This run uses the ASAP7 PDK with modified .lib files. The gates' delay, capacitance and power values were changed, so the results differ from those of the original ASAP7. The other PDK files (.lef, .gds, wire RC) are unchanged.

## src/rtl/pipe_ctrl_pkg.sv

```systemverilog
// Shared types and defaults for the pipeline hazard / stall-flush control.
// Imported by the interface, the mul/div sequencer and the hazard controller.
package pipe_ctrl_pkg;

  localparam int REG_W       = 5;
  localparam int MUL_LAT_DEF = 4;
  localparam int DIV_LAT_DEF = 32;
  localparam int CNT_W_DEF   = 6;
  localparam int PERF_W_DEF  = 16;

  typedef enum logic {
    IDLE    = 1'b0,
    MD_BUSY = 1'b1
  } md_state_e;

  typedef struct packed {
    logic pc_write;
    logic ifid_write;
    logic idex_bubble;
    logic ifid_flush;
  } hz_ctrl_t;

  // Hazard priority, shared with the forwarding unit:
  //   1. taken branch squashes ID, so it wins over every stall
  //   2. load-use / HI-LO hazards freeze PC and IF/ID and bubble EX
  //   3. otherwise the pipeline runs; forwarding covers ALU RAW hazards
  localparam hz_ctrl_t CTRL_FLUSH = '{pc_write: 1'b1, ifid_write: 1'b1, idex_bubble: 1'b1, ifid_flush: 1'b1};
  localparam hz_ctrl_t CTRL_STALL = '{pc_write: 1'b0, ifid_write: 1'b0, idex_bubble: 1'b1, ifid_flush: 1'b0};
  localparam hz_ctrl_t CTRL_RUN   = '{pc_write: 1'b1, ifid_write: 1'b1, idex_bubble: 1'b0, ifid_flush: 1'b0};

endpackage

```

## src/rtl/pipe_hazard_ctrl_if.sv

```systemverilog
// ID/EX hazard inputs and stall/flush outputs between the pipeline and the
// hazard controller.
interface pipe_hazard_ctrl_if
  import pipe_ctrl_pkg::*;
#(
  parameter int PERF_W = PERF_W_DEF
);
  logic             IDEX_MemRead;
  logic [REG_W-1:0] IDEX_RegisterRt;
  logic [REG_W-1:0] IFID_RegisterRs;
  logic [REG_W-1:0] IFID_RegisterRt;
  logic             IFID_UsesRt;
  logic             IFID_ReadsHiLo;
  logic             IFID_IsMulDiv;
  logic             branch_taken;
  logic             md_start;
  logic             md_div;
  logic             PCWrite;
  logic             IFIDWrite;
  logic             IDEX_Bubble;
  logic             IFID_Flush;
  logic             md_busy;
  logic             md_done;
  logic [PERF_W-1:0] stall_cycles;

  modport master (
    output IDEX_MemRead, IDEX_RegisterRt, IFID_RegisterRs, IFID_RegisterRt,
           IFID_UsesRt, IFID_ReadsHiLo, IFID_IsMulDiv, branch_taken, md_start, md_div,
    input  PCWrite, IFIDWrite, IDEX_Bubble, IFID_Flush, md_busy, md_done, stall_cycles
  );

  modport slave (
    input  IDEX_MemRead, IDEX_RegisterRt, IFID_RegisterRs, IFID_RegisterRt,
           IFID_UsesRt, IFID_ReadsHiLo, IFID_IsMulDiv, branch_taken, md_start, md_div,
    output PCWrite, IFIDWrite, IDEX_Bubble, IFID_Flush, md_busy, md_done, stall_cycles
  );
endinterface

```

## src/rtl/muldiv_seq.sv

```systemverilog
// Mul/div occupancy sequencer: tracks one in-flight op with a latency
// down-counter; busy/done decode from registered state only.
module muldiv_seq
  import pipe_ctrl_pkg::*;
#(
  parameter int MUL_LAT = MUL_LAT_DEF,
  parameter int DIV_LAT = DIV_LAT_DEF,
  parameter int CNT_W   = CNT_W_DEF
) (
  input  logic clk,
  input  logic rst_n,
  input  logic start,
  input  logic div,
  input  logic kill,
  output logic md_busy,
  output logic md_done
);
  localparam logic [CNT_W-1:0] MUL_LD = CNT_W'(MUL_LAT - 1);
  localparam logic [CNT_W-1:0] DIV_LD = CNT_W'(DIV_LAT - 1);

  md_state_e        state_q, state_d;
  logic [CNT_W-1:0] cnt_q, cnt_d;

  always_ff @(posedge clk or negedge rst_n) begin
    if (!rst_n) begin
      state_q <= IDLE;
      cnt_q   <= '0;
    end else begin
      state_q <= state_d;
      cnt_q   <= cnt_d;
    end
  end

  // A start in the same EX slot as a taken branch is squashed, never issued.
  always_comb begin
    state_d = state_q;
    cnt_d   = cnt_q;
    case (state_q)
      IDLE: begin
        if (start && !kill) begin
          state_d = MD_BUSY;
          cnt_d   = div ? DIV_LD : MUL_LD;
        end
      end
      MD_BUSY: begin
        if (cnt_q != '0) cnt_d = cnt_q - 1'b1;
        else             state_d = IDLE;
      end
      default: state_d = IDLE;
    endcase
  end

  assign md_busy = (state_q == MD_BUSY);
  assign md_done = md_busy && (cnt_q == '0);

endmodule

```

## src/rtl/pipe_hazard_ctrl.sv

```systemverilog
// Stall/flush controller: load-use and HI/LO hazard detection, branch flush,
// mul/div occupancy and a saturating stall-cycle counter.
module pipe_hazard_ctrl
  import pipe_ctrl_pkg::*;
#(
  parameter int MUL_LAT = MUL_LAT_DEF,
  parameter int DIV_LAT = DIV_LAT_DEF,
  parameter int CNT_W   = CNT_W_DEF,
  parameter int PERF_W  = PERF_W_DEF
) (
  input logic               clk,
  input logic               rst_n,
  pipe_hazard_ctrl_if.slave hz
);
  logic              load_use, md_haz, md_busy, md_done;
  hz_ctrl_t          ctrl;
  logic [PERF_W-1:0] perf_q;

  muldiv_seq #(
    .MUL_LAT (MUL_LAT),
    .DIV_LAT (DIV_LAT),
    .CNT_W   (CNT_W)
  ) u_md (
    .clk     (clk),
    .rst_n   (rst_n),
    .start   (hz.md_start),
    .div     (hz.md_div),
    .kill    (hz.branch_taken),
    .md_busy (md_busy),
    .md_done (md_done)
  );

  assign load_use = hz.IDEX_MemRead && (hz.IDEX_RegisterRt != '0) &&
                    ((hz.IDEX_RegisterRt == hz.IFID_RegisterRs) ||
                     (hz.IFID_UsesRt && (hz.IDEX_RegisterRt == hz.IFID_RegisterRt)));
  assign md_haz   = md_busy && (hz.IFID_ReadsHiLo || hz.IFID_IsMulDiv);

  always_comb begin
    ctrl = CTRL_RUN;
    if (hz.branch_taken)         ctrl = CTRL_FLUSH;
    else if (md_haz || load_use) ctrl = CTRL_STALL;
  end

  always_ff @(posedge clk or negedge rst_n) begin
    if (!rst_n)                             perf_q <= '0;
    else if (!ctrl.pc_write && perf_q != '1) perf_q <= perf_q + 1'b1;
  end

  assign hz.PCWrite      = ctrl.pc_write;
  assign hz.IFIDWrite    = ctrl.ifid_write;
  assign hz.IDEX_Bubble  = ctrl.idex_bubble;
  assign hz.IFID_Flush   = ctrl.ifid_flush;
  assign hz.md_busy      = md_busy;
  assign hz.md_done      = md_done;
  assign hz.stall_cycles = perf_q;

endmodule

```

## src/flat_wrapper.sv

```systemverilog
// flat-port wrapper written by rule: the top's interface ports become plain ports
module pipe_hazard_ctrl_flat import pipe_ctrl_pkg::*;
#(
  parameter int MUL_LAT = MUL_LAT_DEF,
  parameter int DIV_LAT = DIV_LAT_DEF,
  parameter int CNT_W   = CNT_W_DEF,
  parameter int PERF_W  = PERF_W_DEF
)
  (clk, rst_n, hz_IDEX_MemRead, hz_IDEX_RegisterRt, hz_IFID_RegisterRs, hz_IFID_RegisterRt, hz_IFID_UsesRt, hz_IFID_ReadsHiLo, hz_IFID_IsMulDiv, hz_branch_taken, hz_md_start, hz_md_div, hz_PCWrite, hz_IFIDWrite, hz_IDEX_Bubble, hz_IFID_Flush, hz_md_busy, hz_md_done, hz_stall_cycles);
  pipe_hazard_ctrl_if #(.PERF_W(PERF_W)) hz_i ();
  input logic clk;
  input logic rst_n;
  input wire logic [$bits(hz_i.IDEX_MemRead)-1:0] hz_IDEX_MemRead;
  input wire logic [$bits(hz_i.IDEX_RegisterRt)-1:0] hz_IDEX_RegisterRt;
  input wire logic [$bits(hz_i.IFID_RegisterRs)-1:0] hz_IFID_RegisterRs;
  input wire logic [$bits(hz_i.IFID_RegisterRt)-1:0] hz_IFID_RegisterRt;
  input wire logic [$bits(hz_i.IFID_UsesRt)-1:0] hz_IFID_UsesRt;
  input wire logic [$bits(hz_i.IFID_ReadsHiLo)-1:0] hz_IFID_ReadsHiLo;
  input wire logic [$bits(hz_i.IFID_IsMulDiv)-1:0] hz_IFID_IsMulDiv;
  input wire logic [$bits(hz_i.branch_taken)-1:0] hz_branch_taken;
  input wire logic [$bits(hz_i.md_start)-1:0] hz_md_start;
  input wire logic [$bits(hz_i.md_div)-1:0] hz_md_div;
  output wire logic [$bits(hz_i.PCWrite)-1:0] hz_PCWrite;
  output wire logic [$bits(hz_i.IFIDWrite)-1:0] hz_IFIDWrite;
  output wire logic [$bits(hz_i.IDEX_Bubble)-1:0] hz_IDEX_Bubble;
  output wire logic [$bits(hz_i.IFID_Flush)-1:0] hz_IFID_Flush;
  output wire logic [$bits(hz_i.md_busy)-1:0] hz_md_busy;
  output wire logic [$bits(hz_i.md_done)-1:0] hz_md_done;
  output wire logic [$bits(hz_i.stall_cycles)-1:0] hz_stall_cycles;
  assign hz_i.IDEX_MemRead = hz_IDEX_MemRead;
  assign hz_i.IDEX_RegisterRt = hz_IDEX_RegisterRt;
  assign hz_i.IFID_RegisterRs = hz_IFID_RegisterRs;
  assign hz_i.IFID_RegisterRt = hz_IFID_RegisterRt;
  assign hz_i.IFID_UsesRt = hz_IFID_UsesRt;
  assign hz_i.IFID_ReadsHiLo = hz_IFID_ReadsHiLo;
  assign hz_i.IFID_IsMulDiv = hz_IFID_IsMulDiv;
  assign hz_i.branch_taken = hz_branch_taken;
  assign hz_i.md_start = hz_md_start;
  assign hz_i.md_div = hz_md_div;
  assign hz_PCWrite = hz_i.PCWrite;
  assign hz_IFIDWrite = hz_i.IFIDWrite;
  assign hz_IDEX_Bubble = hz_i.IDEX_Bubble;
  assign hz_IFID_Flush = hz_i.IFID_Flush;
  assign hz_md_busy = hz_i.md_busy;
  assign hz_md_done = hz_i.md_done;
  assign hz_stall_cycles = hz_i.stall_cycles;
  pipe_hazard_ctrl #(.MUL_LAT(MUL_LAT), .DIV_LAT(DIV_LAT), .CNT_W(CNT_W), .PERF_W(PERF_W)) u_core (.clk(clk), .rst_n(rst_n), .hz(hz_i));
endmodule
```

## config.mk

```make
export PLATFORM = asap7
export DESIGN_NAME = pipe_hazard_ctrl_flat
export DESIGN_NICKNAME = d
export VERILOG_FILES = /design/src/rtl/pipe_ctrl_pkg.sv /design/src/rtl/pipe_hazard_ctrl_if.sv /design/src/rtl/muldiv_seq.sv /design/src/rtl/pipe_hazard_ctrl.sv /design/src/flat_wrapper.sv
export SDC_FILE = /design/constraint.sdc
export NUM_CORES = 1
export LEC_CHECK = 0
export ABC_AREA = 1
export BUFFER_PORTS_ARGS = -buffer_cell BUFx2_ASAP7_75t_R
export CAP_MARGIN = 20
export CELL_PAD_IN_SITES_DETAIL_PLACEMENT = 2
export CELL_PAD_IN_SITES_GLOBAL_PLACEMENT = 2
export CORE_MARGIN = 1.5
export CORE_UTILIZATION = 38
export CORNER = WC
export DETAILED_ROUTE_END_ITERATION = 10
export PLACE_DENSITY_LB_ADDON = 0.1
export SYNTH_ARGS = -nofsm -noshare
export SYNTH_HDL_FRONTEND = slang
export SYNTH_SLANG_ARGS = --single-unit
export WC_NLDM_LIB_FILES = /design/modified/asap7sc7p5t_AO_RVT_SS_nldm_211120.lib /design/modified/asap7sc7p5t_INVBUF_RVT_SS_nldm_220122.lib /design/modified/asap7sc7p5t_OA_RVT_SS_nldm_211120.lib /design/modified/asap7sc7p5t_SIMPLE_RVT_SS_nldm_211120.lib /design/modified/asap7sc7p5t_SEQ_RVT_SS_nldm_220123.lib
```

## constraint.sdc

```tcl
# times in ps, capacitances in fF
create_clock -name clk -period 1740 [get_ports clk]
set_input_delay 261 -clock clk [delete_from_list [all_inputs] [get_ports clk]]
set_output_delay 261 -clock clk [all_outputs]
set_load 1 [all_outputs]
```

## asap7_excerpts/config.mk

```make
# Some lines of asap7/config.mk
# A value set with ?= is a default, which the design's own settings replace.
export DONT_USE_CELLS          = *x1p*_ASAP7* *xp*_ASAP7*
export DONT_USE_CELLS          += SDF* ICG*
export PLACE_DENSITY ?= 0.60
export MIN_ROUTING_LAYER       ?= M2
export MIN_CLK_ROUTING_LAYER   ?= M4
export MAX_ROUTING_LAYER       ?= M7
```

## asap7_excerpts/tech.lef

```lef
# Some lines of asap7/lef/asap7_tech_1x_201209.lef
LAYER M2
  TYPE ROUTING ;
  DIRECTION HORIZONTAL ;
  WIDTH 0.018 ;
  PITCH 0.045 0.036 ;
END M2
LAYER M3
  TYPE ROUTING ;
  DIRECTION VERTICAL ;
  PITCH 0.036 ;
  WIDTH 0.018 ;
END M3
LAYER M4
  TYPE ROUTING ;
  DIRECTION HORIZONTAL ;
  PITCH 0.048 ;
  WIDTH 0.024 ;
END M4
LAYER M5
  TYPE ROUTING ;
  DIRECTION VERTICAL ;
  PITCH 0.048 ;
  WIDTH 0.024 ;
END M5
LAYER M6
  TYPE ROUTING ;
  DIRECTION HORIZONTAL ;
  PITCH 0.064 ;
  WIDTH 0.032 ;
END M6
LAYER M7
  TYPE ROUTING ;
  DIRECTION VERTICAL ;
  PITCH 0.064 ;
  WIDTH 0.032 ;
  TYPE ROUTING ;
  DIRECTION VERTICAL ;
END M7
# Some lines of asap7/lef/asap7sc7p5t_28_R_1x_220121a.lef
SITE asap7sc7p5t
  CLASS CORE ;
  SIZE 0.054 BY 0.270 ;
END asap7sc7p5t
```

## asap7_excerpts/setRC.tcl

```tcl
# Some lines of asap7/setRC.tcl
# kohm/um and fF/um, for estimates until the routed wires are extracted.
set_layer_rc -layer M2 -resistance 4.62311E-02 -capacitance 1.84542E-01
set_layer_rc -layer M3 -resistance 3.63251E-02 -capacitance 1.53955E-01
set_layer_rc -layer M4 -resistance 2.03083E-02 -capacitance 1.89434E-01
set_layer_rc -layer M5 -resistance 1.93005E-02 -capacitance 1.71593E-01
set_layer_rc -layer M6 -resistance 1.18619E-02 -capacitance 1.76146E-01
set_layer_rc -layer M7 -resistance 1.25311E-02 -capacitance 1.47030E-01
set_wire_rc -signal -resistance 3.23151E-02 -capacitance 1.73323E-01
set_wire_rc -clock -resistance 5.13971E-02 -capacitance 1.44549E-01
```

## asap7_excerpts/modified/cells.lib

```liberty
/* Modified .lib (not the original ASAP7 values) */
/* An excerpt, not the whole library; the values are the modified ones that the flow read. Cells:
   for some kinds of gate, the type with the most instances after synthesis of the first run. It
   also covers part of the worst setup path after layout of the first run. Some of that path's arcs
   have their delay table, with only the index points near the path's slews and loads. Where several
   tables fit an arc's edges, the slowest sets its delay; tables that set no delay on this path are
   left out. The other tables are samples, cut to their first index points. All files have the units
   and conditions of the first. Other cells, attributes and tables are omitted. */
/* /design/modified/asap7sc7p5t_AO_RVT_SS_nldm_211120.lib (modified) */
library (asap7sc7p5t_AO_RVT_SS_nldm_211120) {
  delay_model : table_lookup;
  capacitive_load_unit (1,ff);
  leakage_power_unit : "1pW";
  time_unit : "1ps";
  voltage_unit : "1V";
  nom_voltage : 0.63;
  lu_table_template (delay_template_7x7_x1) {
    variable_1 : input_net_transition;
    variable_2 : total_output_net_capacitance;
  }
  cell (AO21x1_ASAP7_75t_R) {
    area : 0.08748;
    leakage_power () {
      value : 2026.37;
    }
    pin (Y) {
      direction : output;
      function : "(A1 * A2) + (B)";
      timing () {
        related_pin : "A1";
        timing_sense : positive_unate;
        timing_type : combinational;
        cell_rise (delay_template_7x7_x1) {
          index_1 ("5, 10");
          index_2 ("0.72, 1.44");
          values ( \
            "49.0608, 59.5006", \
            "51.5714, 62.0174" \
          );
        }
      }
    }
    pin (A1) {
      direction : input;
      capacitance : 0.560812;
    }
    pin (A2) {
      direction : input;
      capacitance : 0.575795;
    }
    pin (B) {
      direction : input;
      capacitance : 0.576764;
    }
  }
}
/* /design/modified/asap7sc7p5t_INVBUF_RVT_SS_nldm_220122.lib (modified) */
library (asap7sc7p5t_INVBUF_RVT_SS_nldm_211120) {
  lu_table_template (delay_template_7x7_x1) {
    variable_1 : input_net_transition;
    variable_2 : total_output_net_capacitance;
  }
  cell (BUFx2_ASAP7_75t_R) {
    area : 0.0729;
    leakage_power () {
      value : 4280.99;
    }
    pin (Y) {
      direction : output;
      function : "A";
      timing () {
        related_pin : "A";
        timing_sense : positive_unate;
        timing_type : combinational;
        cell_fall (delay_template_7x7_x1) {
          index_1 ("80, 160");
          index_2 ("1.44, 2.88, 5.76");
          values ( \
            "55.173, 60.5351, 69.3604", \
            "70.8423, 76.7791, 86.0671" \
          );
        }
      }
    }
    pin (A) {
      direction : input;
      capacitance : 0.56728;
    }
  }
  cell (INVx1_ASAP7_75t_R) {
    area : 0.04374;
    leakage_power () {
      value : 975.878;
    }
    pin (Y) {
      direction : output;
      function : "!A";
      timing () {
        related_pin : "A";
        timing_sense : negative_unate;
        timing_type : combinational;
        cell_rise (delay_template_7x7_x1) {
          index_1 ("160, 320");
          index_2 ("1.44, 2.88, 5.76");
          values ( \
            "55.9974, 78.7581, 112.578", \
            "73.948, 104.84, 152.474" \
          );
        }
      }
    }
    pin (A) {
      direction : input;
      capacitance : 0.671369;
    }
  }
}
/* /design/modified/asap7sc7p5t_OA_RVT_SS_nldm_211120.lib (modified) */
library (asap7sc7p5t_OA_RVT_SS_nldm_211120) {
  lu_table_template (delay_template_7x7_x1) {
    variable_1 : input_net_transition;
    variable_2 : total_output_net_capacitance;
  }
  power_lut_template (power_template_7x7_x1) {
    variable_1 : input_transition_time;
    variable_2 : total_output_net_capacitance;
  }
  cell (OAI21x1_ASAP7_75t_R) {
    area : 0.11664;
    leakage_power () {
      value : 2844.72;
    }
    pin (Y) {
      direction : output;
      function : "(!A1 * !A2) + (!B)";
      timing () {
        related_pin : "B";
        timing_sense : negative_unate;
        timing_type : combinational;
        when : "(!A1 * A2)";
        cell_fall (delay_template_7x7_x1) {
          index_1 ("80, 160");
          index_2 ("0.72, 1.44");
          values ( \
            "36.8083, 44.8071", \
            "49.0057, 59.6627" \
          );
        }
      }
      internal_power () {
        related_pin : "B";
        when : "(!A1 * A2)";
        rise_power (power_template_7x7_x1) {
          index_1 ("5, 10, 20");
          index_2 ("0.72, 1.44, 2.88");
          values ( \
            "0.286344, 0.289927, 0.293071", \
            "0.281255, 0.28483, 0.289898", \
            "0.274391, 0.279206, 0.282585" \
          );
        }
      }
    }
    pin (A1) {
      direction : input;
      capacitance : 1.06937;
    }
    pin (A2) {
      direction : input;
      capacitance : 0.909342;
    }
    pin (B) {
      direction : input;
      capacitance : 1.21426;
    }
  }
}
/* /design/modified/asap7sc7p5t_SIMPLE_RVT_SS_nldm_211120.lib (modified) */
library (asap7sc7p5t_SIMPLE_RVT_SS_nldm_211120) {
  lu_table_template (delay_template_7x7_x1) {
    variable_1 : input_net_transition;
    variable_2 : total_output_net_capacitance;
  }
  power_lut_template (power_template_7x7_x1) {
    variable_1 : input_transition_time;
    variable_2 : total_output_net_capacitance;
  }
  cell (NAND2x1_ASAP7_75t_R) {
    area : 0.08748;
    leakage_power () {
      value : 1876.62;
    }
    pin (Y) {
      direction : output;
      function : "(!A) + (!B)";
      timing () {
        related_pin : "A";
        timing_sense : negative_unate;
        timing_type : combinational;
        cell_rise (delay_template_7x7_x1) {
          index_1 ("40, 80");
          index_2 ("1.44, 2.88, 5.76");
          values ( \
            "36.1226, 46.7503, 66.9916", \
            "48.8621, 62.5189, 84.0132" \
          );
        }
      }
      internal_power () {
        related_pin : "B";
        rise_power (power_template_7x7_x1) {
          index_1 ("5, 10, 20");
          index_2 ("0.72, 1.44, 2.88");
          values ( \
            "0.147092, 0.151693, 0.15504", \
            "0.141051, 0.146812, 0.150802", \
            "0.13636, 0.139468, 0.145284" \
          );
        }
      }
    }
    pin (A) {
      direction : input;
      capacitance : 0.887903;
    }
    pin (B) {
      direction : input;
      capacitance : 0.887466;
    }
  }
  cell (NAND2x2_ASAP7_75t_R) {
    area : 0.1458;
    pin (Y) {
      direction : output;
      function : "(!A) + (!B)";
      timing () {
        related_pin : "B";
        timing_sense : negative_unate;
        timing_type : combinational;
        cell_fall (delay_template_7x7_x1) {
          index_1 ("20, 40, 80, 160");
          index_2 ("5.76, 11.52, 23.04, 46.08");
          values ( \
            "26.5306, 40.5379, 68.6698, 124.669", \
            "34.1253, 48.429, 76.2413, 131.978", \
            "45.0445, 63.0912, 91.7219, 147.721", \
            "59.2595, 84.3915, 121.19, 177.826" \
          );
        }
      }
    }
    pin (A) {
      direction : input;
      capacitance : 1.71957;
    }
    pin (B) {
      direction : input;
      capacitance : 1.83451;
    }
  }
  cell (NOR2x1_ASAP7_75t_R) {
    area : 0.08748;
    leakage_power () {
      value : 2637.43;
    }
    pin (Y) {
      direction : output;
      function : "(!A * !B)";
      timing () {
        related_pin : "A";
        timing_sense : negative_unate;
        timing_type : combinational;
        cell_rise (delay_template_7x7_x1) {
          index_1 ("5, 10, 20");
          index_2 ("0.72, 1.44, 2.88");
          values ( \
            "15.4786, 20.6402, 30.8508", \
            "17.2902, 22.4902, 32.7427", \
            "20.4264, 25.6652, 35.9801" \
          );
        }
      }
    }
    pin (A) {
      direction : input;
      capacitance : 1.06243;
    }
    pin (B) {
      direction : input;
      capacitance : 1.07989;
    }
  }
  cell (OR3x1_ASAP7_75t_R) {
    area : 0.08748;
    leakage_power () {
      value : 2848.12;
    }
    pin (Y) {
      direction : output;
      function : "(A) + (B) + (C)";
      timing () {
        related_pin : "A";
        timing_sense : positive_unate;
        timing_type : combinational;
        cell_rise (delay_template_7x7_x1) {
          index_1 ("5, 10, 20");
          index_2 ("0.72, 1.44, 2.88");
          values ( \
            "23.101, 28.9532, 40.1675", \
            "25.1952, 31.0763, 42.3433", \
            "29.3717, 35.2216, 46.3606" \
          );
        }
      }
    }
    pin (A) {
      direction : input;
      capacitance : 0.659015;
    }
    pin (B) {
      direction : input;
      capacitance : 0.613084;
    }
    pin (C) {
      direction : input;
      capacitance : 0.613709;
    }
  }
  cell (TIEHIx1_ASAP7_75t_R) {
    area : 0.04374;
    leakage_power () {
      value : 1.44451;
    }
    pin (H) {
      direction : output;
      function : "1";
    }
  }
  cell (XOR2x2_ASAP7_75t_R) {
    area : 0.16038;
    leakage_power () {
      value : 5266.45;
    }
    pin (Y) {
      direction : output;
      function : "(A * !B) + (!A * B)";
      timing () {
        related_pin : "A";
        timing_sense : positive_unate;
        timing_type : combinational;
        when : "!B";
        cell_rise (delay_template_7x7_x1) {
          index_1 ("5, 10, 20");
          index_2 ("1.44, 2.88, 5.76");
          values ( \
            "46.9751, 55.6577, 70.6178", \
            "49.0464, 57.7104, 72.6599", \
            "52.6146, 61.2783, 76.2037" \
          );
        }
      }
    }
    pin (A) {
      direction : input;
      capacitance : 1.16921;
    }
    pin (B) {
      direction : input;
      capacitance : 1.2436;
    }
  }
}
/* /design/modified/asap7sc7p5t_SEQ_RVT_SS_nldm_220123.lib (modified) */
library (asap7sc7p5t_SEQ_RVT_SS_nldm_220123) {
  lu_table_template (delay_template_7x7) {
    variable_1 : input_net_transition;
    variable_2 : total_output_net_capacitance;
  }
  power_lut_template (passive_power_template_7x1) {
    variable_1 : input_transition_time;
  }
  cell (DFFASRHQNx1_ASAP7_75t_R) {
    area : 0.37908;
    leakage_power () {
      value : 10251.2;
    }
    pin (QN) {
      direction : output;
      function : "IQN";
      timing () {
        related_pin : "CLK";
        timing_sense : non_unate;
        timing_type : rising_edge;
        cell_fall (delay_template_7x7) {
          index_1 ("40, 80, 160");
          index_2 ("5.76, 11.52");
          values ( \
            "264.175, 327.318", \
            "285.547, 348.701", \
            "315.777, 378.969" \
          );
        }
      }
    }
    pin (CLK) {
      direction : input;
      capacitance : 0.390584;
      internal_power () {
        when : "(!D * !RESETN * !SETN * !QN)";
        rise_power (passive_power_template_7x1) {
          index_1 ("5, 10, 20");
          values ( \
            "0.250476, 0.248621, 0.245683" \
          );
        }
      }
    }
    pin (D) {
      direction : input;
      capacitance : 0.47503;
    }
    pin (RESETN) {
      direction : input;
      capacitance : 0.633622;
    }
    pin (SETN) {
      direction : input;
      capacitance : 0.923769;
    }
    ff (IQN,IQNN) {
      clear : "!SETN";
      clocked_on : "CLK";
      next_state : "!D";
      preset : "!RESETN";
    }
  }
}
```

Results with the modified .lib:
Yosys cells after proc, flatten, opt, wreduce, memory -nomap -nowiden
Index checks and enable logic that the tools add are counted.
{ "word_totals": {"register_bits": 23, "inputBits": 24} }
{ "classes": {"eq_ne": 5, "n_bitwise": 1, "n_mux": 9, "n_addsub": 2, "reduce_logical": 16} }
{ "op_table": {"columns": ["op", "n"], "rows": [
  ["$add A16 B1 Y16 const B", 1],
  ["$ne A16 B16 Y1 const B", 1],
  ["$mux W6", 2],
  ["$pmux W6 S2", 1],
  ["$eq A5 B5 Y1", 2],
  ["$mux W4", 2],
  ["$logic_and A1 B1 Y1", 7],
  ["$logic_not A6 Y1", 1],
  ["$reduce_bool A6 Y1", 1],
  ["$sub A6 B1 Y6 const B", 1],
  ["$mux W5", 1],
  ["$reduce_bool A5 Y1", 1],
  ["$logic_or A1 B1 Y1", 3],
  ["$logic_not A1 Y1", 2],
  ["$mux W1", 2],
  ["$ne A2 B1 Y1 const B", 1],
  ["$ne A2 B2 Y1 const B", 1],
  ["$pmux W1 S2", 1],
  ["$reduce_and A2 Y1", 1],
  ["$not A1 Y1", 1]
]} }

Longest topological paths before layout
Gate-level depths: netlist of the first run.
{ "depth": {"depth_word": 9, "depth_mapped": 13, "ltp_nobuf": 12} }

Cells and area by module
A second synthesis of the first run with hierarchy kept.
{ "unflattened": {"cells_unflattened": 232, "area_unflattened_um2": 29.306} }
{ "modules_own_cells": {"columns": ["mod", "cells_per_inst", "seq_area_each_um2", "area_each_um2", "instances"], "rows": [
  ["pipe_hazard_ctrl", 182, 6.065, 22.439, 1],
  ["muldiv_seq", 50, 2.654, 6.867, 1]
]} }

Worst setup path before layout of the first run
OpenSTA, ideal clock, no wires.
{ "synth_timing": {"kind": "in2out", "from": "input hz_IDEX_RegisterRt[4]", "to": "output hz_PCWrite", "setup_slack_ps": 841.2, "arrival_ps": 637.8, "stages": 11, "required_ps": 1479.0, "n_path_buf": 2, "cell_sequence": "INVx1 NAND2x1 NAND2x1 NOR2x1 NAND3x1 NAND2x1 NAND2x1 NAND2x1 NAND2x2 BUFx2 BUFx2"} }
{ "synth_between": {"elab_chain_len": 7, "word_cells_on_any_way": 10, "cone_classes": "eq/ne: 2; mux: 2; reduce/logical: 6"} }
{ "synth_lines": {"columns": ["item", "line_no", "rtl"], "rows": [
  ["start, declared", "flat_wrapper.sv:14", "input wire logic [$bits(hz_i.IDEX_RegisterRt)-1:0] hz_IDEX_RegisterRt;"],
  ["$eq A5 B5 Y1", "pipe_hazard_ctrl.sv:35", "(hz.IFID_UsesRt && (hz.IDEX_RegisterRt == hz.IFID_RegisterRt)));"],
  ["$logic_and A1 B1 Y1", "pipe_hazard_ctrl.sv:35", null],
  ["$logic_or A1 B1 Y1", "pipe_hazard_ctrl.sv:34", "((hz.IDEX_RegisterRt == hz.IFID_RegisterRs) ||"],
  ["$logic_and A1 B1 Y1 *", "pipe_hazard_ctrl.sv:33", "assign load_use = hz.IDEX_MemRead && (hz.IDEX_RegisterRt != '0) &&"],
  ["$logic_or A1 B1 Y1 *", "pipe_hazard_ctrl.sv:41", "else if (md_haz || load_use) ctrl = CTRL_STALL;"],
  ["$mux W4 *", "pipe_hazard_ctrl.sv:41", null],
  ["$mux W4 *", "pipe_hazard_ctrl.sv:40", "if (hz.branch_taken) ctrl = CTRL_FLUSH;"],
  ["end, declared", "flat_wrapper.sv:23", "output wire logic [$bits(hz_i.PCWrite)-1:0] hz_PCWrite;"]
]} }
Mark *: on every way between the ends. The rest lies on a longest branch, timed or not.

Final worst setup path of the first run
{ "layout_timing": {"from": "register u_core.u_md.state_q, in the netlist u_core.u_md.md_busy", "to": "output hz_IFIDWrite"} }
{ "layout_between": {"elab_chain_len": 4} }
{ "layout_lines": {"columns": ["item", "line_no", "rtl"], "rows": [
  ["start, declared", "muldiv_seq.sv:21", "md_state_e state_q, state_d;"],
  ["start signal, assigned", "muldiv_seq.sv:29", "state_q <= state_d;"],
  ["$logic_and A1 B1 Y1", "pipe_hazard_ctrl.sv:36", "assign md_haz = md_busy && (hz.IFID_ReadsHiLo || hz.IFID_IsMulDiv);"],
  ["$logic_or A1 B1 Y1", "pipe_hazard_ctrl.sv:41", null],
  ["$mux W4", "pipe_hazard_ctrl.sv:41", null],
  ["$mux W4", "pipe_hazard_ctrl.sv:40", null],
  ["end, declared", "flat_wrapper.sv:24", "output wire logic [$bits(hz_i.IFIDWrite)-1:0] hz_IFIDWrite;"]
]} }
No other way between the ends.

Use of the excerpt's cells after synthesis of the first run
{ "synth_cell_usage": {"columns": ["cell_type", "n", "area_um2"], "rows": [
  ["NAND2x1", 63, 5.511],
  ["INVx1", 42, 1.837],
  ["OAI21x1", 25, 2.916],
  ["DFFASRHQNx1", 23, 8.719],
  ["NOR2x1", 18, 1.575],
  ["NAND2x2", 15, 2.187],
  ["XOR2x2", 12, 1.925],
  ["BUFx2", 4, 0.292],
  ["AO21x1", 3, 0.262],
  ["OR3x1", 3, 0.262],
  ["TIEHIx1", 1, 0.044],
  ["other types (14)", 23, 3.295],
  ["all cells", 232, 28.825]
]} }

Slew, load and delay along the final worst setup path of the first run
With extracted wires. A load is pins plus wire; the timer also models wire resistance, so a delay can differ from the table's value at that load.
{ "layout_path_start": {"kind": "reg2out", "launch_clk_at_ps": 76.4} }
{ "layout_path_arcs": {"columns": ["cell_type", "pins", "edges", "input_wire_delay_ps", "input_slew_ps", "fanout", "output_load_fF", "cell_delay_ps"], "rows": [
  ["DFFASRHQNx1", "CLK->QN", "rise->fall", 0.0, 61.6, 8, 7.37, 292.7],
  ["INVx1", "A->Y", "fall->rise", 1.0, 203.4, 5, 4.39, 105.3],
  ["OAI21x1", "B->Y", "rise->fall", 0.5, 138.0, 1, 1.29, 53.5],
  ["NAND2x1", "A->Y", "fall->rise", 0.2, 58.6, 2, 2.63, 51.9],
  ["NAND2x2", "B->Y", "rise->fall", 0.2, 62.1, 19, 21.33, 78.9],
  ["BUFx2", "A->Y", "fall->fall", 3.7, 128.2, 1, 1.24, 63.8]
]} }
{ "layout_path_end": {"arrival_ps": 728.2, "required_ps": 1479.0, "setup_slack_ps": 750.8} }

Results with the modified .lib:
==> impl_metrics.json, run 1 <==
{
  "fp.coreArea_um2": 72.8,
  "setup_viol": 0,
  "final_cell_mix": "NAND2x1 (63), BUFx2 (49), INVx1 (42), OAI21x1 (25)",
  "path_clk_slew_ps": 62,
  "cts_sinks": 23,
  "worst_pin_slew_ps": 243,
  "drcViolationCount": 0,
  "cts_resized": 0,
  "async_reset_ff_frac": 1.00,
  "cpPeakStageDelay_ps": 293,
  "cp-startpoint": "u_core.u_md.md_busy",
  "ant_nets": 0,
  "wl_m3_um": 264,
  "avgViaCountPerCell": 5.28,
  "grt_use_total": 0.0520,
  "fmax_ghz": 1.01,
  "finalHoldViolations": 0,
  "drt-m2-wl_um": 208,
  "num_vias": 1897,
  "utilization": 0.474,
  "io_pins": 46,
  "r2r_end": "u_core.hz.stall_cycles[11]",
  "cp-end-kind": "output port",
  "fin_hold_ws_ps": 140,
  "r2r_cells": 10,
  "slew_viol_final": 0,
  "grt_overflow_total": 0,
  "post-route-min-period_ps": 989,
  "crit_required_ps": 1479,
  "area_growth_pct": 19.8,
  "drt_iter0_drc": 20,
  "path_buf_inv": 2,
  "yosysSeqAreaShare": 0.302,
  "ys.flop_type": "DFFASRHQNx1",
  "hold_class": "primary input to asynchronous set/reset pin",
  "portBuffers": 45,
  "synth_area_leader_cell": "DFFASRHQNx1",
  "min_period_over_period": 0.568,
  "synth_cell_type_count": 25,
  "grt_pass1_wl_um": 945,
  "r2r_setup_slack_ps": 851,
  "path_max_fanout": 19,
  "dieHeight_um": 11.7,
  "synth_area_leaders": "DFFASRHQNx1 (30%), NAND2x1 (19%), OAI21x1 (10%), NAND2x2 (7.6%), XOR2x2 (6.7%)",
  "clock_path_buffers": 2,
  "path_cells": "INVx1 -> OAI21x1 -> NAND2x1 -> NAND2x2 -> BUFx2",
  "grt_max_degree": 24,
  "maxCapViolations": 0,
  "gp_congestion": 0.496,
  "cpLargestDelayFamily": "flip-flops",
  "syn_area_um2": 28.8,
  "r2r_start": "u_core.hz.stall_cycles[0]",
  "worstSkewPairLatency_ps": 77,
  "diodes": 0,
  "final_common_cell": "NAND2x1",
  "first_pass_iters": 3,
  "placed_area_um2": 34.2,
  "crit_arrival_ps": 728,
  "worstSetupStartpointType": "register",
  "cts-root-buf": "BUFx2",
  "wl_um": 545,
  "peakVddDrop_v": 0.000320,
  "design_area_um2": 34.5,
  "p_leak_nw": 644,
  "cp_slowest_cell": "DFFASRHQNx1",
  "critPathKind": "register to output port",
  "postSynthAreaPerCell_um2": 0.124,
  "power.density_mw_per_mm2": 1510,
  "cts_tree": "done",
  "first_global_vias": 2037,
  "yosys_warnings": 1,
  "finalClockSkew_ps": 6.87,
  "synth_cells": 232,
  "cts.hold.buffers_added": 0,
  "rows": 31,
  "drive_above_1_share": 0.310,
  "setup_tns_ps": 0,
  "fin_nets": 322,
  "netlist.area_leader.share": 0.302,
  "cts_setup_buffers": 0,
  "slew_headroom": 0.241,
  "initial_core_util": 0.396,
  "wl_per_cell_um": 1.52,
  "rsz0062_at_grt": "false",
  "cts_buffers": 3,
  "die_area_um2": 137,
  "dpl.hpwl_um": 460,
  "status": "completed",
  "htreeDepth": 1,
  "dr_wl_m4_um": 50,
  "fp.dieW_um": 11.7,
  "synth-seq-cells": 23
}
==> synth_stat cells (2+ instances only) <==
library cell / instances
DFFASRHQNx1: 23
NAND2x2: 15
OR2x2: 2
NOR2x1: 18
OAI21x1: 25
OR3x1: 3
XOR2x2: 12
OA21x2: 3
NAND3x1: 4
AO21x1: 3
NOR2x2: 2
NOR3x2: 2
NAND2x1: 63
BUFx2: 4
INVx1: 42
INVx2: 2
==> cell type report <==
cell class                      count  area (um2)
Clock buffer                        4       0.292
Fill cell                         516        38.2
Inverter                           46        2.11
Multi-Input combinational cell    156        17.3
Sequential cell                    23        8.72
Tap cell                           62        1.81
Tie cell                           23        1.01
Timing Repair Buffer               45        3.28
==> state kept, by name, indices dropped and copies added (netlist names) <==
register and cells:
u_core.u_md.md_busy 1, u_core.hz.stall_cycles 16, u_core.u_md.cnt_q 6
==> per-layer routing <==
metal,part of all wire,vias to the layer above,GRT usage
M2,0.38,1011,0.105
M3,0.48,68,0.108
M4,0.092,27,0.0257
M1,-,791,-
M7,0,-,0
M6,0,0,0
M5,0.040,0,0.0145
==> how the worst max path moves through the flow <==
stage | endpoint | slack (ps) | cells after the start
global placement | hz_IFIDWrite | 804 | 11
global route | hz_IFIDWrite | 713 | 5
finish | hz_IFIDWrite | 751 | 5
floorplan | hz_PCWrite | 841 | 11
CTS | hz_IFIDWrite | 741 | 5
detailed placement | hz_IFIDWrite | 795 | 11
==> report_power, final <==
group	leakage (nW)	internal [mW]	switching (mW)	total, mW
combinational	510	0.0117	0.0146	0.0269
sequential	125	0.0158	0.00376	0.0197
clock	8.56	0.00188	0.00350	0.00538
==> per-stage QoR <==
step / total power [mW] / cells / setup WS [ps]
3_5_place_dp: 0.0473 / 355 / 795
2_1_floorplan: 0.0426 / 254 / 841
4_1_cts: 0.0527 / 359 / 741
5_1_grt: 0.0546 / 359 / 713
6_report: 0.0520 / 359 / 751
3_3_place_gp: 0.0470 / 355 / 804
==> cells by family (layout without fill, tap and decap cells) <==
| kind of cell | after synthesis | after routing | synth area share |
|---|---|---|---|
| xor+xnor | 13 | 13 | 0.0723 |
| other cells | 1 | 23 | 0.00152 |
| flops | 23 | 23 | 0.302 |
| simple gates | 111 | 111 | 0.403 |
| buf+inv | 52 | 95 | 0.0956 |
| compound gates | 32 | 32 | 0.125 |
Note: power is estimated with default switching activity, not from simulation.
==> inputs of run 2 (changes only) <==
CORE_UTILIZATION = 35   (was 38)
clock period = 950 ps   (was 1740 ps; I/O delays follow)
Results with the modified .lib:
==> impl_metrics.json, run 2 (synthesis gave the netlist of run 1 again) <==
{
  "min_period_over_period": 0.838,
  "final_common_cell": "NAND2x1",
  "setup_tns_ps": 0,
  "post-route-min-period_ps": 797,
  "clkPwrFrac": 0.123,
  "cts_buffers": 3,
  "cp-end-kind": "output port",
  "placed_area_um2": 34.5,
  "rsz0062_at_grt": "false",
  "finalClockSkew_ps": 9.73,
  "dieHeight_um": 12.1,
  "power_switching_mw": 0.0409,
  "gp_congestion": 0.494,
  "setup_viol": 0,
  "rows": 33,
  "drt_iter0_drc": 26,
  "diodes": 0,
  "design_area_um2": 34.9,
  "finalHoldViolations": 0,
  "fmax_ghz": 1.26,
  "cts_resized": 0,
  "hold_class": "primary input to asynchronous set/reset pin",
  "worst_pin_slew_ps": 205,
  "r2r_cells": 10,
  "path_max_fanout": 3,
  "slew_viol_final": 0,
  "cts_sinks": 23,
  "path_clk_slew_ps": 70,
  "crit_arrival_ps": 654,
  "cts_tree": "done",
  "io_pins": 46,
  "cts-root-buf": "BUFx2",
  "worstSkewPairLatency_ps": 82,
  "final_cell_mix": "NAND2x1 (63), BUFx2 (50), INVx1 (42), OAI21x1 (25)",
  "wl_um": 559,
  "power_frac_seq": 0.357,
  "die_area_um2": 146,
  "largest_register_ffs": 16,
  "peakVddDrop_v": 0.000653,
  "htreeDepth": 1,
  "maxCapViolations": 0,
  "drcViolationCount": 0,
  "grt_max_degree": 24,
  "crit_required_ps": 808,
  "internal_power_mw": 0.0555,
  "fp.coreArea_um2": 80.4,
  "wl_per_cell_um": 1.53,
  "drive_above_1_share": 0.314,
  "critPathKind": "register to output port",
  "combPwrFrac": 0.520,
  "swShare": 0.422,
  "dpl.hpwl_um": 463,
  "avgViaCountPerCell": 5.23,
  "grt_overflow_total": 0,
  "first_pass_iters": 2,
  "cts_setup_buffers": 0,
  "clock_path_buffers": 2,
  "portBuffers": 45,
  "fin_nets": 324,
  "worstSetupStartpointType": "register",
  "utilization": 0.434,
  "cts.hold.buffers_added": 0,
  "num_vias": 1909,
  "power.density_mw_per_mm2": 2780,
  "grt_pass1_wl_um": 951,
  "grt_use_total": 0.0489,
  "p_leak_nw": 656,
  "first_global_vias": 2050,
  "slew_headroom": 0.359,
  "fp.dieW_um": 12.1,
  "area_growth_pct": 20.9,
  "initial_core_util": 0.359,
  "status": "completed",
  "ant_nets": 0
}
==> run 2: cell count changes in the layout (fill, tap and decap cells not counted), sizes merged <==
cell / delta
BUF: +2
==> run 2: layout make-up <==
class	count	area, um2
clock buffers	4	0.365
fillers	570	45.5
inverters	46	2.11
multi-input cells	156	17.3
flip-flops and latches	23	8.72
well taps	66	1.92
tie cells	23	1.01
repair buffers	47	3.43
==> run 2: worst max-delay path: stages (launching register included) <==
cell and delay (ps):
DFFASRHQNx1 235, NAND2x1 65, NOR2x1 39, NAND2x1 42, NOR2x1 32, INVx1 35, NOR2x1 27, INVx1 32
NOR2x1 23, BUFx2 38
==> run 2: per-layer routing <==
metal  vias up  wire length [um]  GRT usage
M7           -                 0          0
M6           0                 0          0
M5           0                28     0.0185
M4          26                40     0.0210
M3          58               264     0.0973
M2        1029               226      0.102
M1         796                 -          -
==> run 2: path summary, 6_finish.rpt <==
path,from,endpoint,slack [ps]
max,u_core.u_md.cnt_q[1],hz_md_done,153
min,rst_n,u_core.hz.stall_cycles[15],14
max reg2reg,u_core.hz.stall_cycles[0],u_core.hz.stall_cycles[9],162
min reg2reg,u_core.u_md.cnt_q[4],u_core.u_md.cnt_q[4],164
max in group asynchronous,rst_n,u_core.hz.stall_cycles[5],870
min in group clk,hz_branch_taken,u_core.u_md.md_busy,94
==> run 2: metrics by stage <==
| stage | setup WS (ps) | hold WS (ps) | total power [mW] | instances |
|---|---|---|---|---|
| after floorplan | 189 | 88.0 | 0.0776 | 254 |
| after global placement | 176 | 143 | 0.0863 | 361 |
| after detailed placement | 161 | 143 | 0.0867 | 361 |
| after CTS | 149 | 16.8 | 0.0983 | 365 |
| after global routing | 118 | 10.8 | 0.102 | 365 |
| final | 153 | 14.5 | 0.0971 | 365 |
==> run 2: power groups by stage <==
| stage | logic (mW) | clock network, mW | registers (mW) |
|---|---|---|---|
| 2_1_floorplan | 0.0429 | 0 | 0.0348 |
| 3_3_place_gp | 0.0510 | 0 | 0.0354 |
| 3_5_place_dp | 0.0514 | 0 | 0.0353 |
| 4_1_cts | 0.0515 | 0.0121 | 0.0347 |
| 5_1_grt | 0.0541 | 0.0129 | 0.0352 |
| 6_report | 0.0505 | 0.0119 | 0.0347 |
==> inputs of run 3 (changes only) <==
ABC_AREA = 0   (was 1)
CORE_UTILIZATION = 34   (was 35)
clock period = 820 ps   (was 950 ps; I/O delays follow)
Results with the modified .lib:
==> impl_metrics.json, run 3 <==
{
  "netlist.area_leader.share": 0.413,
  "power.density_mw_per_mm2": 5130,
  "finalClockSkew_ps": 7.90,
  "cp-end-kind": "register",
  "dieHeight_um": 10.9,
  "yosys_warnings": 1,
  "clock_path_buffers": 2,
  "syn_area_um2": 21.1,
  "grt_use_total": 0.0521,
  "grt_max_degree": 24,
  "rows": 28,
  "multi_input_area_um2": 10.8,
  "largest_register_ffs": 16,
  "area_growth_pct": 32.8,
  "yosysSeqAreaShare": 0.413,
  "ys.flop_type": "DFFASRHQNx1",
  "synth_cells": 143,
  "grt_pass1_wl_um": 821,
  "cts_tree": "done",
  "synth_area_leader_cell": "DFFASRHQNx1",
  "slew_headroom": 0.503,
  "fillers": 422,
  "ant_nets": 0,
  "synth_most_common_cell": "INVx1",
  "path_clk_slew_ps": 62,
  "dpl.hpwl_um": 415,
  "worstSetupStartpointType": "register",
  "min_period_over_period": 0.962,
  "drcViolationCount": 0,
  "cts_buffers": 3,
  "io_pins": 46,
  "worst_pin_slew_ps": 159,
  "synth_area_leaders": "DFFASRHQNx1 (41%), XNOR2x1 (11%), XNOR2x2 (6.1%), INVx1 (5.0%), NOR2x1 (3.3%)",
  "fin_hold_ws_ps": 4.58,
  "synth_common_cells": "INVx1 (24), DFFASRHQNx1 (23), XNOR2x1 (13)",
  "crit_required_ps": 836,
  "wl_m3_um": 256,
  "wl_um": 480,
  "cts-root-buf": "BUFx2",
  "drt_iter0_drc": 26,
  "r2r_cells": 6,
  "postSynthAreaPerCell_um2": 0.148,
  "synth-seq-cells": 23,
  "wl_per_cell_um": 1.70,
  "grt_overflow_total": 0,
  "crit_arrival_ps": 805,
  "post-route-min-period_ps": 789,
  "first_pass_iters": 2,
  "drive_above_1_share": 0.436,
  "fp.dieW_um": 10.9,
  "htreeDepth": 1,
  "finalHoldViolations": 0,
  "cts_setup_buffers": 0,
  "cts.hold.buffers_added": 0,
  "ff_latch_area_um2": 8.72,
  "slew_viol_final": 0,
  "first_global_vias": 1661,
  "diodes": 0,
  "synth_cell_type_count": 31,
  "num_vias": 1543,
  "cts_resized": 0,
  "portBuffers": 45,
  "setup_tns_ps": 0,
  "hold_class": "primary input to asynchronous set/reset pin",
  "die_area_um2": 118,
  "fin_nets": 252,
  "async_reset_ff_frac": 1.00,
  "setup_viol": 0,
  "initial_core_util": 0.357,
  "fp.coreArea_um2": 59.2,
  "gp_congestion": 0.516,
  "maxCapViolations": 0,
  "avgViaCountPerCell": 5.45,
  "rsz0062_at_grt": "false",
  "peakVddDrop_v": 0.000973,
  "status": "completed",
  "p_leak_nw": 552,
  "final_common_cell": "BUFx2",
  "worstSkewPairLatency_ps": 77,
  "cts_sinks": 23,
  "fmax_ghz": 1.27,
  "dr_wl_m4_um": 31,
  "final_cell_mix": "BUFx2 (66), INVx1 (24), DFFASRHQNx1 (23), TIEHIx1 (23), XNOR2x1 (13)",
  "critPathKind": "register to register",
  "drt-m2-wl_um": 173,
  "path_max_fanout": 14
}
==> run 3: worst paths after layout <==
kind | start | to | slack [ps]
worst max-delay path | u_core.hz.stall_cycles[3] | u_core.hz.stall_cycles[12] | 31
worst min-delay path | rst_n | u_core.hz.stall_cycles[5] | 5
worst max register to register | u_core.hz.stall_cycles[3] | u_core.hz.stall_cycles[12] | 31
min in group clk | hz_branch_taken | u_core.hz.stall_cycles[15] | 70
worst min register to register | u_core.hz.stall_cycles[15] | u_core.hz.stall_cycles[15] | 158
max in group asynchronous | rst_n | u_core.u_md.cnt_q[0] | 754
==> run 3: worst max-delay path, cell delays in order, from the launching register on <==
cell	delay [ps]
DFFASRHQNx1	218
OR4x1	96
OR5x1	99
OR3x1	60
OA211x2	120
AND3x2	102
XNOR2x1	31
==> run 3: kinds of logic (layout without fill, tap and decap cells) <==
family | after synthesis | after routing | share of synthesized area
flip-flops | 23 | 23 | 0.413
AO/OA/AOI/OAI | 23 | 23 | 0.117
buffers and inverters | 28 | 90 | 0.0725
other | 1 | 23 | 0.00207
XOR/XNOR | 21 | 21 | 0.168
AND/OR/NAND/NOR | 47 | 47 | 0.227
==> run 3: layout make-up <==
| type | instances | area share |
|---|---|---|
| multi-input cells | 91 | 0.386 |
| flip-flops and latches | 23 | 0.311 |
| repair buffers | 62 | 0.161 |
| well taps | 56 | 0.0582 |
| inverters | 24 | 0.0374 |
| tie cells | 23 | 0.0359 |
| clock buffers | 4 | 0.0104 |
==> run 3: through the flow <==
step	instances	utilization	setup slack, ps	area [um2]	power, mW
2_1_floorplan	165	-	10.8	22.1	0.109
3_3_place_gp	279	0.469	42.1	27.8	0.133
3_5_place_dp	279	0.469	27.6	27.8	0.135
4_1_cts	283	0.474	26.2	28.1	0.146
5_1_grt	283	0.474	4.50	28.1	0.151
6_report	283	0.474	30.8	28.1	0.144
==> run 3: metal layers <==
layer	up-vias	GRT usage	share of wire
M1	600	-	-
M2	850	0.102	0.36
M3	66	0.112	0.53
M4	27	0.0206	0.065
M5	0	0.0165	0.040
M6	0	0	0
M7	-	0	0
==> run 3: report_power, final <==
part           total [mW]  switching [mW]  leakage (nW)  internal [mW]
Combinational      0.0748          0.0383           388         0.0361
Sequential         0.0576         0.00910           155         0.0484
Clock              0.0113         0.00735          8.56        0.00399
